$ cat src/rtl/led_mode_sequencer.sv
// LED mode sequencer: debounces a raw active-low key, steps through four
// blink modes on each press, and drives two LEDs from a prescaled time base.
// The current mode and the pattern tick are exported for other blocks.
module led_mode_sequencer #(
  parameter int TICK_CNT     = 25000000,
  parameter int DEBOUNCE_CNT = 1000000
) (
  input  logic       sys_clk,
  input  logic       sys_rst_n,
  input  logic       key_n,
  output logic [1:0] led,
  output logic [1:0] mode,
  output logic       tick
);

  localparam int TW = $clog2(TICK_CNT);
  localparam int DW = $clog2(DEBOUNCE_CNT);
  localparam logic [TW-1:0] TICK_LAST = TW'(TICK_CNT - 1);
  localparam logic [DW-1:0] DEB_LAST  = DW'(DEBOUNCE_CNT - 1);

  typedef enum logic [1:0] {
    MODE_OFF   = 2'd0,
    MODE_ALT   = 2'd1,
    MODE_BOTH  = 2'd2,
    MODE_CHASE = 2'd3
  } mode_e;

  logic          sync1_q, sync1_d;
  logic          sync2_q, sync2_d;
  logic          deb_q, deb_d;
  logic [DW-1:0] deb_cnt_q, deb_cnt_d;
  logic          press;
  logic [TW-1:0] tick_cnt_q, tick_cnt_d;
  logic [1:0]    phase_q, phase_d;
  mode_e         mode_q, mode_d;
  logic [1:0]    led_q, led_d;

  // All state; async reset puts the key path in the released state.
  always_ff @(posedge sys_clk or negedge sys_rst_n) begin
    if (!sys_rst_n) begin
      sync1_q    <= 1'b1;
      sync2_q    <= 1'b1;
      deb_q      <= 1'b1;
      deb_cnt_q  <= '0;
      tick_cnt_q <= '0;
      phase_q    <= 2'd0;
      mode_q     <= MODE_OFF;
      led_q      <= 2'b00;
    end else begin
      sync1_q    <= sync1_d;
      sync2_q    <= sync2_d;
      deb_q      <= deb_d;
      deb_cnt_q  <= deb_cnt_d;
      tick_cnt_q <= tick_cnt_d;
      phase_q    <= phase_d;
      mode_q     <= mode_d;
      led_q      <= led_d;
    end
  end

  // Two-flop synchroniser for the asynchronous key input.
  always_comb begin
    sync1_d = key_n;
    sync2_d = sync1_q;
  end

  // Debounce: accept a new level after DEBOUNCE_CNT consecutive differing
  // samples; a press is the accepted 1->0 transition itself.
  always_comb begin
    deb_d     = deb_q;
    deb_cnt_d = '0;
    press     = 1'b0;
    if (sync2_q != deb_q) begin
      if (deb_cnt_q == DEB_LAST) begin
        deb_d = sync2_q;
        press = ~sync2_q;
      end else begin
        deb_cnt_d = deb_cnt_q + 1'b1;
      end
    end
  end

  // Time base, phase and mode FSM; a press restarts the pattern at phase 0
  // and takes priority over a simultaneous tick.
  always_comb begin
    mode_d     = mode_q;
    tick_cnt_d = tick ? '0 : tick_cnt_q + 1'b1;
    phase_d    = tick ? phase_q + 2'd1 : phase_q;
    if (press) begin
      tick_cnt_d = '0;
      phase_d    = 2'd0;
      case (mode_q)
        MODE_OFF:   mode_d = MODE_ALT;
        MODE_ALT:   mode_d = MODE_BOTH;
        MODE_BOTH:  mode_d = MODE_CHASE;
        MODE_CHASE: mode_d = MODE_OFF;
        default:    mode_d = MODE_OFF;
      endcase
    end
  end

  // LED pattern decode from the current mode and phase (registered output).
  always_comb begin
    led_d = 2'b00;
    case (mode_q)
      MODE_OFF:   led_d = 2'b00;
      MODE_ALT:   led_d = phase_q[0] ? 2'b10 : 2'b01;
      MODE_BOTH:  led_d = phase_q[0] ? 2'b00 : 2'b11;
      MODE_CHASE: begin
        case (phase_q)
          2'd0:    led_d = 2'b01;
          2'd1:    led_d = 2'b11;
          2'd2:    led_d = 2'b10;
          default: led_d = 2'b00;
        endcase
      end
      default:    led_d = 2'b00;
    endcase
  end

  assign tick = (tick_cnt_q == TICK_LAST);
  assign mode = mode_q;
  assign led  = led_q;

endmodule

$ cat config.mk
export PLATFORM = asap7
export DESIGN_NAME = led_mode_sequencer
export DESIGN_NICKNAME = d
export VERILOG_FILES = /design/src/rtl/led_mode_sequencer.sv
export SDC_FILE = /design/constraint.sdc
export NUM_CORES = 1
export LEC_CHECK = 0
export BUFFER_PORTS_ARGS = -buffer_cell BUFx2_ASAP7_75t_R
export CAP_MARGIN = 20
export CORE_UTILIZATION = 54
export CORNER = BC
export DETAILED_ROUTE_END_ITERATION = 12
export GPL_TIMING_DRIVEN = 0
export HOLD_SLACK_MARGIN = 10.0
export PLACE_DENSITY = 0.83
export SETUP_SLACK_MARGIN = 5.0
export SLEW_MARGIN = 15
export SYNTH_ARGS = -nofsm -noshare
export SYNTH_HDL_FRONTEND = slang
export SYNTH_SLANG_ARGS = --single-unit
$ cat constraint.sdc
# times in ps, capacitances in fF
create_clock -name sys_clk -period 470 [get_ports sys_clk]
set_clock_uncertainty 10 [all_clocks]
set_input_delay 23.5 -clock sys_clk [delete_from_list [all_inputs] [get_ports sys_clk]]
set_output_delay 23.5 -clock sys_clk [all_outputs]
set_load 1 [all_outputs]
### Word-level counts from Yosys, hierarchy flattened

Cells that the tools add are included.

| operators by class | value |
|---|---|
| add/sub/neg operators | 3 |
| eq/ne operators | 8 |
| muxes and demuxes | 13 |
| bitwise gates (word level) | 1 |
| reduce and logical (&&, ||, !) cells | 4 |

Operator list:

| operator | count |
|---|---|
| $mux W25 | 2 |
| $mux W20 | 2 |
| $add A25 B1 Y25 const B | 1 |
| $eq A25 B25 Y1 const B | 1 |
| $add A20 B1 Y20 const B | 1 |
| $eq A20 B20 Y1 const B | 1 |
| $pmux W2 S4 | 2 |
| $mux W2 | 4 |
| $eq A2 B2 Y1 const B | 3 |
| $pmux W2 S3 | 1 |
| $eq A2 B1 Y1 const B | 2 |
| $logic_not A2 Y1 | 2 |
| $add A2 B1 Y2 const B | 1 |
| $mux W1 | 2 |
| $reduce_and A2 Y1 | 1 |
| $reduce_bool A2 Y1 | 1 |
| $ne A1 B1 Y1 | 1 |
| $not A1 Y1 | 1 |

| word-level totals | value |
|---|---|
| flip-flop bits (word level) | 54 |
| bits of input ports | 3 |
| output and inout port bits | 5 |
| word-level logic and storage cells | 37 |

### Depth between registers and ports, before layout

Gate-level depths: netlist of run 1.

| logic depth | value |
|---|---|
| word-level depth | 4 |
| mapped depth | 7 |
| gate-level depth less buffers | 5 |

### Worst setup path after synthesis of run 1

No wires, ideal clock.

| timing path | value |
|---|---|
| path type | register to register |
| from | register tick_cnt_q[0] |
| to | register tick_cnt_q[21] |
| library setup time | 14.5 ps |
| data arrival time | 227.9 ps |
| data required time | 445.5 ps |
| path slack | 217.6 ps |
| stages on the path, launching flop included | 8 |
| buffers on the path | 2 |
| clock period less this slack | 252.4 ps |
| path through | DFFASRHQNx1 OR5x1 BUFx3 OR4x1 BUFx6f OR4x1 XOR2x2 AND2x4 |

| on the way | value |
|---|---|
| longest elaborated chain between the ends | 3 |
| elaborated cells between the ends (all ways) | 4 |
| those cells by class | 1 x add/sub; 1 x eq/ne; 2 x mux |

RTL lines:

| element | RTL line | source |
|---|---|---|
| start: declaration | 33 | `logic [TW-1:0] tick_cnt_q, tick_cnt_d;` |
| start signal: assignment | 54 | `tick_cnt_q <= tick_cnt_d;` |
| $add A25 B1 Y25 or $eq A25 B25 Y1 (tied branches) | 87, 121 |  |
| $mux W25 (*) | 87 | `tick_cnt_d = tick ? '0 : tick_cnt_q + 1'b1;` |
| $mux W25 (*) | 89 | `if (press) begin` |
| named net tick_cnt_d[21] | 33 |  |

The timed path passes the listed nets; every way through them passes the cells marked *.
A chain may end at the register's enable or synchronous reset.

### Worst setup path after layout of run 1

Same ends and word-level chain as after synthesis.

==> metrics.txt, run 1 <==
design area=44.4 sq um; diode count=0; syn avg cell area=0.161 sq um; MaxCap Viol Count=0; delay of the slowest critical-path stage=60 ps; HPWL Detailed=404 um; CP delay by family, top=simple AND/OR/NAND/NOR gates; clk slew on worst S/H paths=37 ps; Top FF cell, synth=DFFASRHQNx1; CTS tree=built; status=completed; Final Max Slew Viols=0; Final Util=63.0%; Post-Syn Area=38.8 sq um; number of synthesized register bits=54; worst hold slack=4.25 ps; final wirelength=574 um; vias in the first global route=2,281; Critical R2R Launch=tick_cnt_q[0]$_DFF_PN0_; post-place instance area=43.5 sq um; placed cell count=363; Synth cell types=27; I/O Buffers=7; final cell count without fillers=376; Residual DRC=0; r2r setup slk=198 ps; cell depth of the worst flop-to-flop path=7; final hold violations=0; die width=10.5 um; total CTS buffers=5; Final GP Congestion=0.545; critical path required time=492 ps; Initial Util=55.1%; area leader, netlist=DFFASRHQNx1; crit-path most repeated cell=OR4x1; first-pass GRT wire length=988 um; Synth top area share=52.7%; Critical Path End Type=flip-flop; Die Y=10.5 um; Worst Path Arrival=294 ps; Fin Setup TNS=0 ps; drt initial violations=60; worst vdd ir=0.00182 V; M3 WL=319 um; RSZ-0062 raised after global routing=false; largest net degree at the start of global routing=55; min Tclk post-route=272 ps; Setup-failing EPs final=0; Reg-to-Reg End=tick_cnt_q[21]$_DFF_PN0_; count leader, synth=DFFASRHQNx1; crit path cell chain=OR5x1, BUFx3, OR4x1, BUFx6f, OR4x1, XOR2x2, AND2x4; M2 WL=212 um; Detail Route Antenna Nets=0; grt total ovfl=0; row cnt=31; Max Fclk=3.68 GHz; Critical-path top delay cell=DFFASRHQNx1; register area=20.5 sq um; relative slew slack=41.3%; WP depth=7; CP Launch Point=tick_cnt_q[0]$_DFF_PN0_; root buffer cell=BUFx2; multi-input logic area=17.2 sq um; Crit Path Category=flip-flop to flip-flop; Core ar.=70.5 sq um; slew at the pin with the worst max-slew slack=188 ps; largest cells by area after synthesis=DFFASRHQNx1, AND3x1, XOR2x2; worst-skew pair later-pin latency=44 ps; DIE AREA=110 sq um; M4 wire len=37 um; Buf/Inv on CP=2; Sink Count=54; Initial DRT Pass Iterations=3; GRT Util Overall=6.73%; Boundary Pins=8; layout cell share with drive strength beyond 1=24.2%; Power Dens Cells=4300 nW/um^2; Mapped Cells=241; vias=2,440; Syn. warnings=1; routed wire length per instance=1.53 um; post-DR vias/cell=6.49; hold crit path type=input port to asynchronous set/reset pin; Placement Setup Slack=208 ps; LEAKAGE=20.1 nW; Final Total Pwr=0.191 mW; period utilisation layout=57.9%; sequential area share after synthesis=52.7%; Syn-to-layout area delta=14.5%; Nets=316; CTS Buffer Depth=2; htree depth=2; worst setup margin=198 ps; Post-synth top cells=DFFASRHQNx1, AND3x1, NAND2x1, OR3x1, AND2x2; share of flip-flops with an asynchronous set or reset=100%; Startpoint Class=flip-flop; critical path fanouts, max=10; fillers=346
## per-layer routing
layer | vias up | part of all wire (%) | track usage (%)
M7 | - | 0 | 0
M6 | 0 | 0 | 0
M5 | 0 | 1.0 | 1.38
M4 | 11 | 6.4 | 1.87
M3 | 99 | 56 | 14.8
M2 | 1411 | 37 | 14.6
M1 | 919 | - | -
## cell type report
| type | instances | area share, % |
|---|---|---|
| sequential | 54 | 46.1 |
| multi-input combinational | 167 | 38.7 |
| tie | 54 | 5.31 |
| tap | 62 | 4.07 |
| timing repair buffer | 12 | 1.97 |
| inverter | 13 | 1.28 |
| buffer | 6 | 1.25 |
| clock buffer | 5 | 0.820 |
| clock inverter | 3 | 0.558 |
## cell families after synthesis
logic type      after synthesis  share of synthesized area (%)
simple gates                130                           30.9
flops                        54                           52.7
compound gates               19                           5.93
buf+inv                      19                           2.89
xor+xnor                     18                           7.44
other cells                   1                          0.113
## sequential cells by signal, indices dropped and copies added, names as in the netlist
signal      count
sync1_q         1
deb_cnt_q      20
led             2
mode            2
sync2_q         1
tick_cnt_q     25
phase_q         2
deb_q           1
## placed cells by master (no fill, tap or decap), drive strengths merged, types with 11 or more instances in the layout
cell type / Yosys / routed
AND2: 17 / 17
OAI21: 13 / 13
XOR2: 14 / 14
DFFASRHQN: 54 / 54
OR3: 19 / 19
TIEHI: 1 / 54
INV: 13 / 16
NAND2: 20 / 20
AND3: 31 / 31
OR4: 15 / 15
OR2: 11 / 11
BUF: 6 / 23
## worst register-to-register path, stage delays in order (launching register included)
cell         delay (ps)
DFFASRHQNx1          60
OR5x1                36
BUFx3                19
OR4x1                38
BUFx6f               21
OR4x1                35
XOR2x2               29
AND2x4               13
## power breakdown
group	internal [mW]	total, mW	switching (mW)	leakage (nW)
clock	0.0191	0.0775	0.0583	0.397
sequential	0.100	0.101	0.00130	5.53
combinational	0.00306	0.0125	0.00944	14.2
total	0.122	0.191	0.0691	20.1
## worst max-delay path by stage
stage	endpoint	slack, ps
2_1_floorplan	tick_cnt_q[21]$_DFF_PN0_	218
6_report	tick_cnt_q[21]$_DFF_PN0_	198
4_1_cts	tick_cnt_q[21]$_DFF_PN0_	202
3_3_place_gp	tick_cnt_q[21]$_DFF_PN0_	209
3_5_place_dp	tick_cnt_q[21]$_DFF_PN0_	208
5_1_grt	tick_cnt_q[21]$_DFF_PN0_	193
## timing repair
action	in CTS	in global routing
setup buffers	0	0
resized for setup	0	0
endpoints found under the hold margin	52	0
hold buffers	5	0
Power figures use the tool's default switching activity.
==> inputs of run 2 (changes only) <==
PLACE_DENSITY = 0.86   (was 0.83)
clock period = 225 ps   (was 470 ps; I/O delays follow)
==> metrics.txt, run 2 (synthesis gave the netlist of run 1 again) <==
slew at the pin with the worst max-slew slack=183 ps (-5.38 ps); Critical R2R Launch=tick_cnt_q[2]$_DFF_PN0_; status=finished with violations; worst hold slack=14.1 ps (+9.83 ps); CTS tree=built; Critical Path End Type=flip-flop; M3 WL=382 um (+20%); largest net degree at the start of global routing=52 (-5.5%); hold path cells=6; Top Registers=tick_cnt_q x25, deb_cnt_q x20; post-place instance area=43.5 sq um (+0.13%); crit-path most repeated cell=OR4x1; Crit Path Category=flip-flop to flip-flop; register area=20.5 sq um (unchanged); final cell count without fillers=413 (+9.8%); worst vdd ir=0.00315 V (+74%); period utilisation layout=109% (+51 points); total CTS buffers=5 (unchanged); Residual DRC=0 (unchanged); Critical-path top delay cell=DFFASRHQNx1; Boundary Pins=8 (unchanged); routed wire length per instance=1.62 um (+6.3%); Final Util=68.4% (+5.4 points); final wirelength=670 um (+17%); max reg flops=25 (unchanged); critical path required time=248 ps (-244 ps); Syn-to-layout area delta=24.3%; Final GP Congestion=0.566 (+3.8%); vias in the first global route=2,448 (+7.3%); Final Max Slew Viols=0 (unchanged); Initial DRT Pass Iterations=4 (+1); first-pass GRT wire length=1100 um (+12%); fillers=338 (-2.3%); CP Launch Point=tick_cnt_q[2]$_DFF_PN0_; post-DR vias/cell=6.23 (-4.1%); Initial Util=55.1% (unchanged); Final Total Pwr=0.431 mW (+130%); M4 wire len=50 um (+35%); drt initial violations=60 (unchanged); worst setup margin=-20.1 ps (-218 ps); RSZ-0062 raised after global routing=true; root buffer cell=BUFx2; Core ar.=70.5 sq um (unchanged); min Tclk post-route=245 ps (-26.8 ps); die width=10.5 um (unchanged); hold endpoint=sync1_q$_DFF_PN1_; M2 WL=228 um (+7.5%); Max Fclk=4.08 GHz (+11%); Detail Route Antenna Nets=0 (unchanged); design area=48.2 sq um (+8.6%); most flop-heavy register=tick_cnt_q; Placement Setup Slack=-37.6 ps (-246 ps); failing checks=setup timing; worst-skew pair later-pin latency=44 ps (about the same); Power Dens Cells=8930 nW/um^2 (+110%); DIE AREA=110 sq um (unchanged); final hold violations=0 (unchanged); delay of the slowest critical-path stage=52 ps (-8 ps); r2r setup slk=-20 ps (-218 ps); htree depth=2 (unchanged); cell depth of the worst flop-to-flop path=6 (-1); clk slew on worst S/H paths=36 ps (-2 ps); MaxCap Viol Count=0 (unchanged); Nets=353 (+12%); Worst Path Arrival=268 ps (-26 ps); Setup-failing EPs final=22 (+22); CTS Buffer Depth=2 (unchanged); relative slew slack=42.9% (+1.7 points); Reg-to-Reg End=tick_cnt_q[21]$_DFF_PN0_; Die Y=10.5 um (unchanged); hold crit path type=input port to flip-flop; vias=2,571 (+5.4%); HPWL Detailed=411 um (+1.8%); most frequent cells in the layout=DFFASRHQNx1, TIEHIx1, BUFx3, AND3x1, BUFx2; Fin Setup TNS=-176 ps (-176 ps); GRT Util Overall=7.63% (+0.90 points); diode count=0 (unchanged); multi-input logic area=17.4 sq um (+1.1%); layout cell share with drive strength beyond 1=33.0% (+8.8 points); hold wc startpoint=key_n; placed cell count=363 (unchanged); critical path fanouts, max=4 (-6); grt total ovfl=0 (unchanged); Startpoint Class=flip-flop; crit path cell chain=OR5x1, OR4x1, BUFx6f, OR4x1, XOR2x2, AND2x4; LEAKAGE=26.3 nW (+31%); row cnt=31 (unchanged); I/O Buffers=7 (unchanged); Sink Count=54 (unchanged)
[run 2: cell count changes in the layout (fill, tap and decap cells not counted), moves of 2 or more]
| cell | change |
|---|---|
| BUFx2 | +5 |
| BUFx6f | +5 |
| INVx4 | -2 |
| BUFx3 | +27 |
| OR3x2 | +2 |
| OR3x1 | -2 |
[run 2: layer usage]
layer | global-route usage [%] | up-vias | part of all wire [%]
M7 | 0 | - | 0
M6 | 0 | 0 | 0
M5 | 1.61 | 0 | 1.3
M4 | 1.73 | 15 | 7.5
M3 | 17.2 | 117 | 57
M2 | 16.4 | 1446 | 34
M1 | - | 993 | -
[run 2: what timing repair did]
item | in CTS | in global routing
endpoints found under the hold margin | 52 | 0
hold buffers | 12 | 0
gates resized for setup | 7 | 4
setup buffers | 19 | 11
endpoints found under the setup margin | 33 | 31
pin swaps | 16 | 15
cloned | 1 | 0
[run 2: worst max-delay path, delay by kind of cell (launching register included)]
kind | cells | cell delay (ps)
buffers and inverters | 1 | 18
xor gates and xnor gates | 1 | 29
DFF | 1 | 52
and+or+nand+nor | 4 | 124
[run 2: worst max path at each step]
stage	endpoint	slack [ps]	cells past startpoint
detailed placement	tick_cnt_q[21]$_DFF_PN0_	-38	7
CTS	tick_cnt_q[21]$_DFF_PN0_	-23	7
floorplan	tick_cnt_q[21]$_DFF_PN0_	-26	7
global placement	tick_cnt_q[21]$_DFF_PN0_	-35	7
finish	tick_cnt_q[21]$_DFF_PN0_	-20	6
global route	tick_cnt_q[21]$_DFF_PN0_	-28	6
[run 2: layout make-up]
class	instances	area share (%)
clock inverters	2	0.363
multi-input cells	167	36.0
tie cells	54	4.90
plain buffers	5	1.12
repair buffers	50	9.01
inverters	13	1.18
clock buffers	6	1.24
flip-flops and latches	54	42.4
well taps	62	3.75
[run 2: report_power, final]
part	switching (mW)	leakage, nW	internal, mW
sequential	0.00136	5.53	0.209
combinational	0.0231	20.2	0.0113
clock	0.118	0.576	0.0681
==> inputs of run 3 (changes only) <==
PLACE_DENSITY = 0.83   (was 0.86)
clock period = 270 ps   (was 225 ps; I/O delays follow)
==> metrics.txt, run 3 (synthesis gave the netlist of run 1 again) <==
status=completed; largest net degree at the start of global routing=52 (unchanged); Final Max Slew Viols=0 (unchanged); delay of the slowest critical-path stage=52 ps (about the same); CTS tree=built; root buffer cell=BUFx2; post_cts resized=0 (-7); crit path to=tick_cnt_q[21]$_DFF_PN0_; r2r setup slk=8 ps (+28 ps); Syn-to-layout area delta=16.7%; HPWL Detailed=404 um (-1.8%); vias in the first global route=2,325 (-5.0%); Setup-failing EPs final=0 (-100%); Critical Path End Type=flip-flop; CP delay by family, top=simple AND/OR/NAND/NOR gates; crit path cell chain=OR5x1, BUFx3, OR4x1, BUFx6f, OR4x1, XOR2x2, AND2x4; row cnt=31 (unchanged); CTS Buffer Depth=2 (unchanged); relative slew slack=47.1% (+4.2 points); most frequent cells in the layout=DFFASRHQNx1, TIEHIx1, AND3x1; Boundary Pins=8 (unchanged); total CTS buffers=5 (unchanged); I/O Buffers=7 (unchanged); Core ar.=70.5 sq um (unchanged); DIE AREA=110 sq um (unchanged); Sink Count=54 (unchanged); slew at the pin with the worst max-slew slack=169 ps (-13.3 ps); LEAKAGE=21.1 nW (-20%); Reg-to-Reg End=tick_cnt_q[21]$_DFF_PN0_; grt total ovfl=0 (unchanged); Initial Util=55.1% (unchanged); clk slew on worst S/H paths=37 ps (+2 ps); drt initial violations=50 (-17%); Max Fclk=3.82 GHz (-6.4%); final hold violations=0 (unchanged); post-DR vias/cell=6.36 (+2.2%); period utilisation layout=97.0% (-12 points); RSZ-0062 raised after global routing=false; critical path required time=292 ps (+44 ps); first-pass GRT wire length=1010 um (-8.2%); worst vdd ir=0.00314 V (-0.40%); die width=10.5 um (unchanged); Placement Setup Slack=8.20 ps (+45.8 ps); Fin Setup TNS=0 ps (+176 ps); Die Y=10.5 um (unchanged); Top Registers=tick_cnt_q x25, deb_cnt_q x20; Nets=327 (-7.4%); min Tclk post-route=262 ps (+16.8 ps); Initial DRT Pass Iterations=3 (-1); Residual DRC=0 (unchanged); hold crit path type=input port to asynchronous set/reset pin; Final GP Congestion=0.545 (-3.6%); GRT Util Overall=6.93% (-0.70 points); Power Dens Cells=7390 nW/um^2 (-17%); Critical R2R Launch=tick_cnt_q[2]$_DFF_PN0_; layout cell share with drive strength beyond 1=26.8% (-6.3 points); Critical-path top delay cell=DFFASRHQNx1; worst-skew pair later-pin latency=44 ps (about the same); final wirelength=596 um (-11%); CP Launch Point=tick_cnt_q[2]$_DFF_PN0_; Crit Path Category=flip-flop to flip-flop; htree depth=2 (unchanged); max reg flops=25 (unchanged); Startpoint Class=flip-flop; most flop-heavy register=tick_cnt_q; Worst Path Arrival=284 ps (+16 ps); diode count=0 (unchanged); critical path fanouts, max=10 (+6); Buf/Inv on CP=2 (+1); WP depth=7 (+1); worst setup margin=8.06 ps (+28.2 ps); Detail Route Antenna Nets=0 (unchanged); cell depth of the worst flop-to-flop path=7 (+1); routed wire length per instance=1.54 um (-5.1%); MaxCap Viol Count=0 (unchanged); vias=2,463 (-4.2%); crit-path most repeated cell=OR4x1
run 3: cell types whose count changed in the layout (fill, tap and decap cells not counted), sizes merged:
cell / previous run / this run
BUF: 61 / 34
INV: 15 / 16
run 3: timing repair:
item / 4_1_cts / 5_1_grt
cloned: 0 / 0
setup endpoints to repair: 1 / 1
hold endpoints to repair: 52 / 0
setup buffers: 1 / 4
hold buffers: 11 / 0
run 3: cell type report:
class / instances / area, sq um
Clock buffer: 5 / 0.365
Multi-Input combinational cell: 167 / 17.2
Fill cell: 347 / 25.2
Clock inverter: 3 / 0.248
Timing Repair Buffer: 23 / 1.75
Tie cell: 54 / 2.36
Buffer: 6 / 0.554
Tap cell: 62 / 1.81
Inverter: 13 / 0.569
Sequential cell: 54 / 20.5
run 3: through the flow:
stage	power (mW)	hold slack, ps	area [sq um]	cells	util (%)
global placement	0.202	4.58	43.5	363	61.6
floorplan	0.195	-22.3	41.1	294	-
global route	0.346	13.5	45.3	387	64.3
CTS	0.335	10.8	45.0	383	63.8
finish	0.335	11.8	45.3	387	64.3
detailed placement	0.202	4.65	43.5	363	61.6
run 3: worst min-delay path: stages:
cell,delay [ps]
BUFx2,10
BUFx2,12
BUFx2,11
BUFx2,12
BUFx2,12
BUFx2,17
run 3: routing by layer:
layer  GRT usage (%)  wire length [um]  part of all wire (%)
M2              15.0               213                    36
M3              15.3               331                    56
M4              1.84                45                   7.6
M5              1.45                 7                   1.2
M6                 0                 0                     0
M7                 0                 0                     0
run 3: how the worst min path moves through the flow:
stage          cells after the start                 to  slack [ps]
6_report                           6  deb_q$_DFFE_PN1P_          12
5_1_grt                            6  deb_q$_DFFE_PN1P_          14
4_1_cts                            6  deb_q$_DFFE_PN1P_          11
3_5_place_dp                       1  sync1_q$_DFF_PN1_           5
3_3_place_gp                       1  sync1_q$_DFF_PN1_           5
2_1_floorplan                      0  deb_q$_DFFE_PN1P_         -22
run 3: power breakdown:
group,switching (mW),total (mW),internal (mW)
clock,0.101,0.135,0.0333
sequential,0.00227,0.176,0.174
combinational,0.0170,0.0238,0.00678
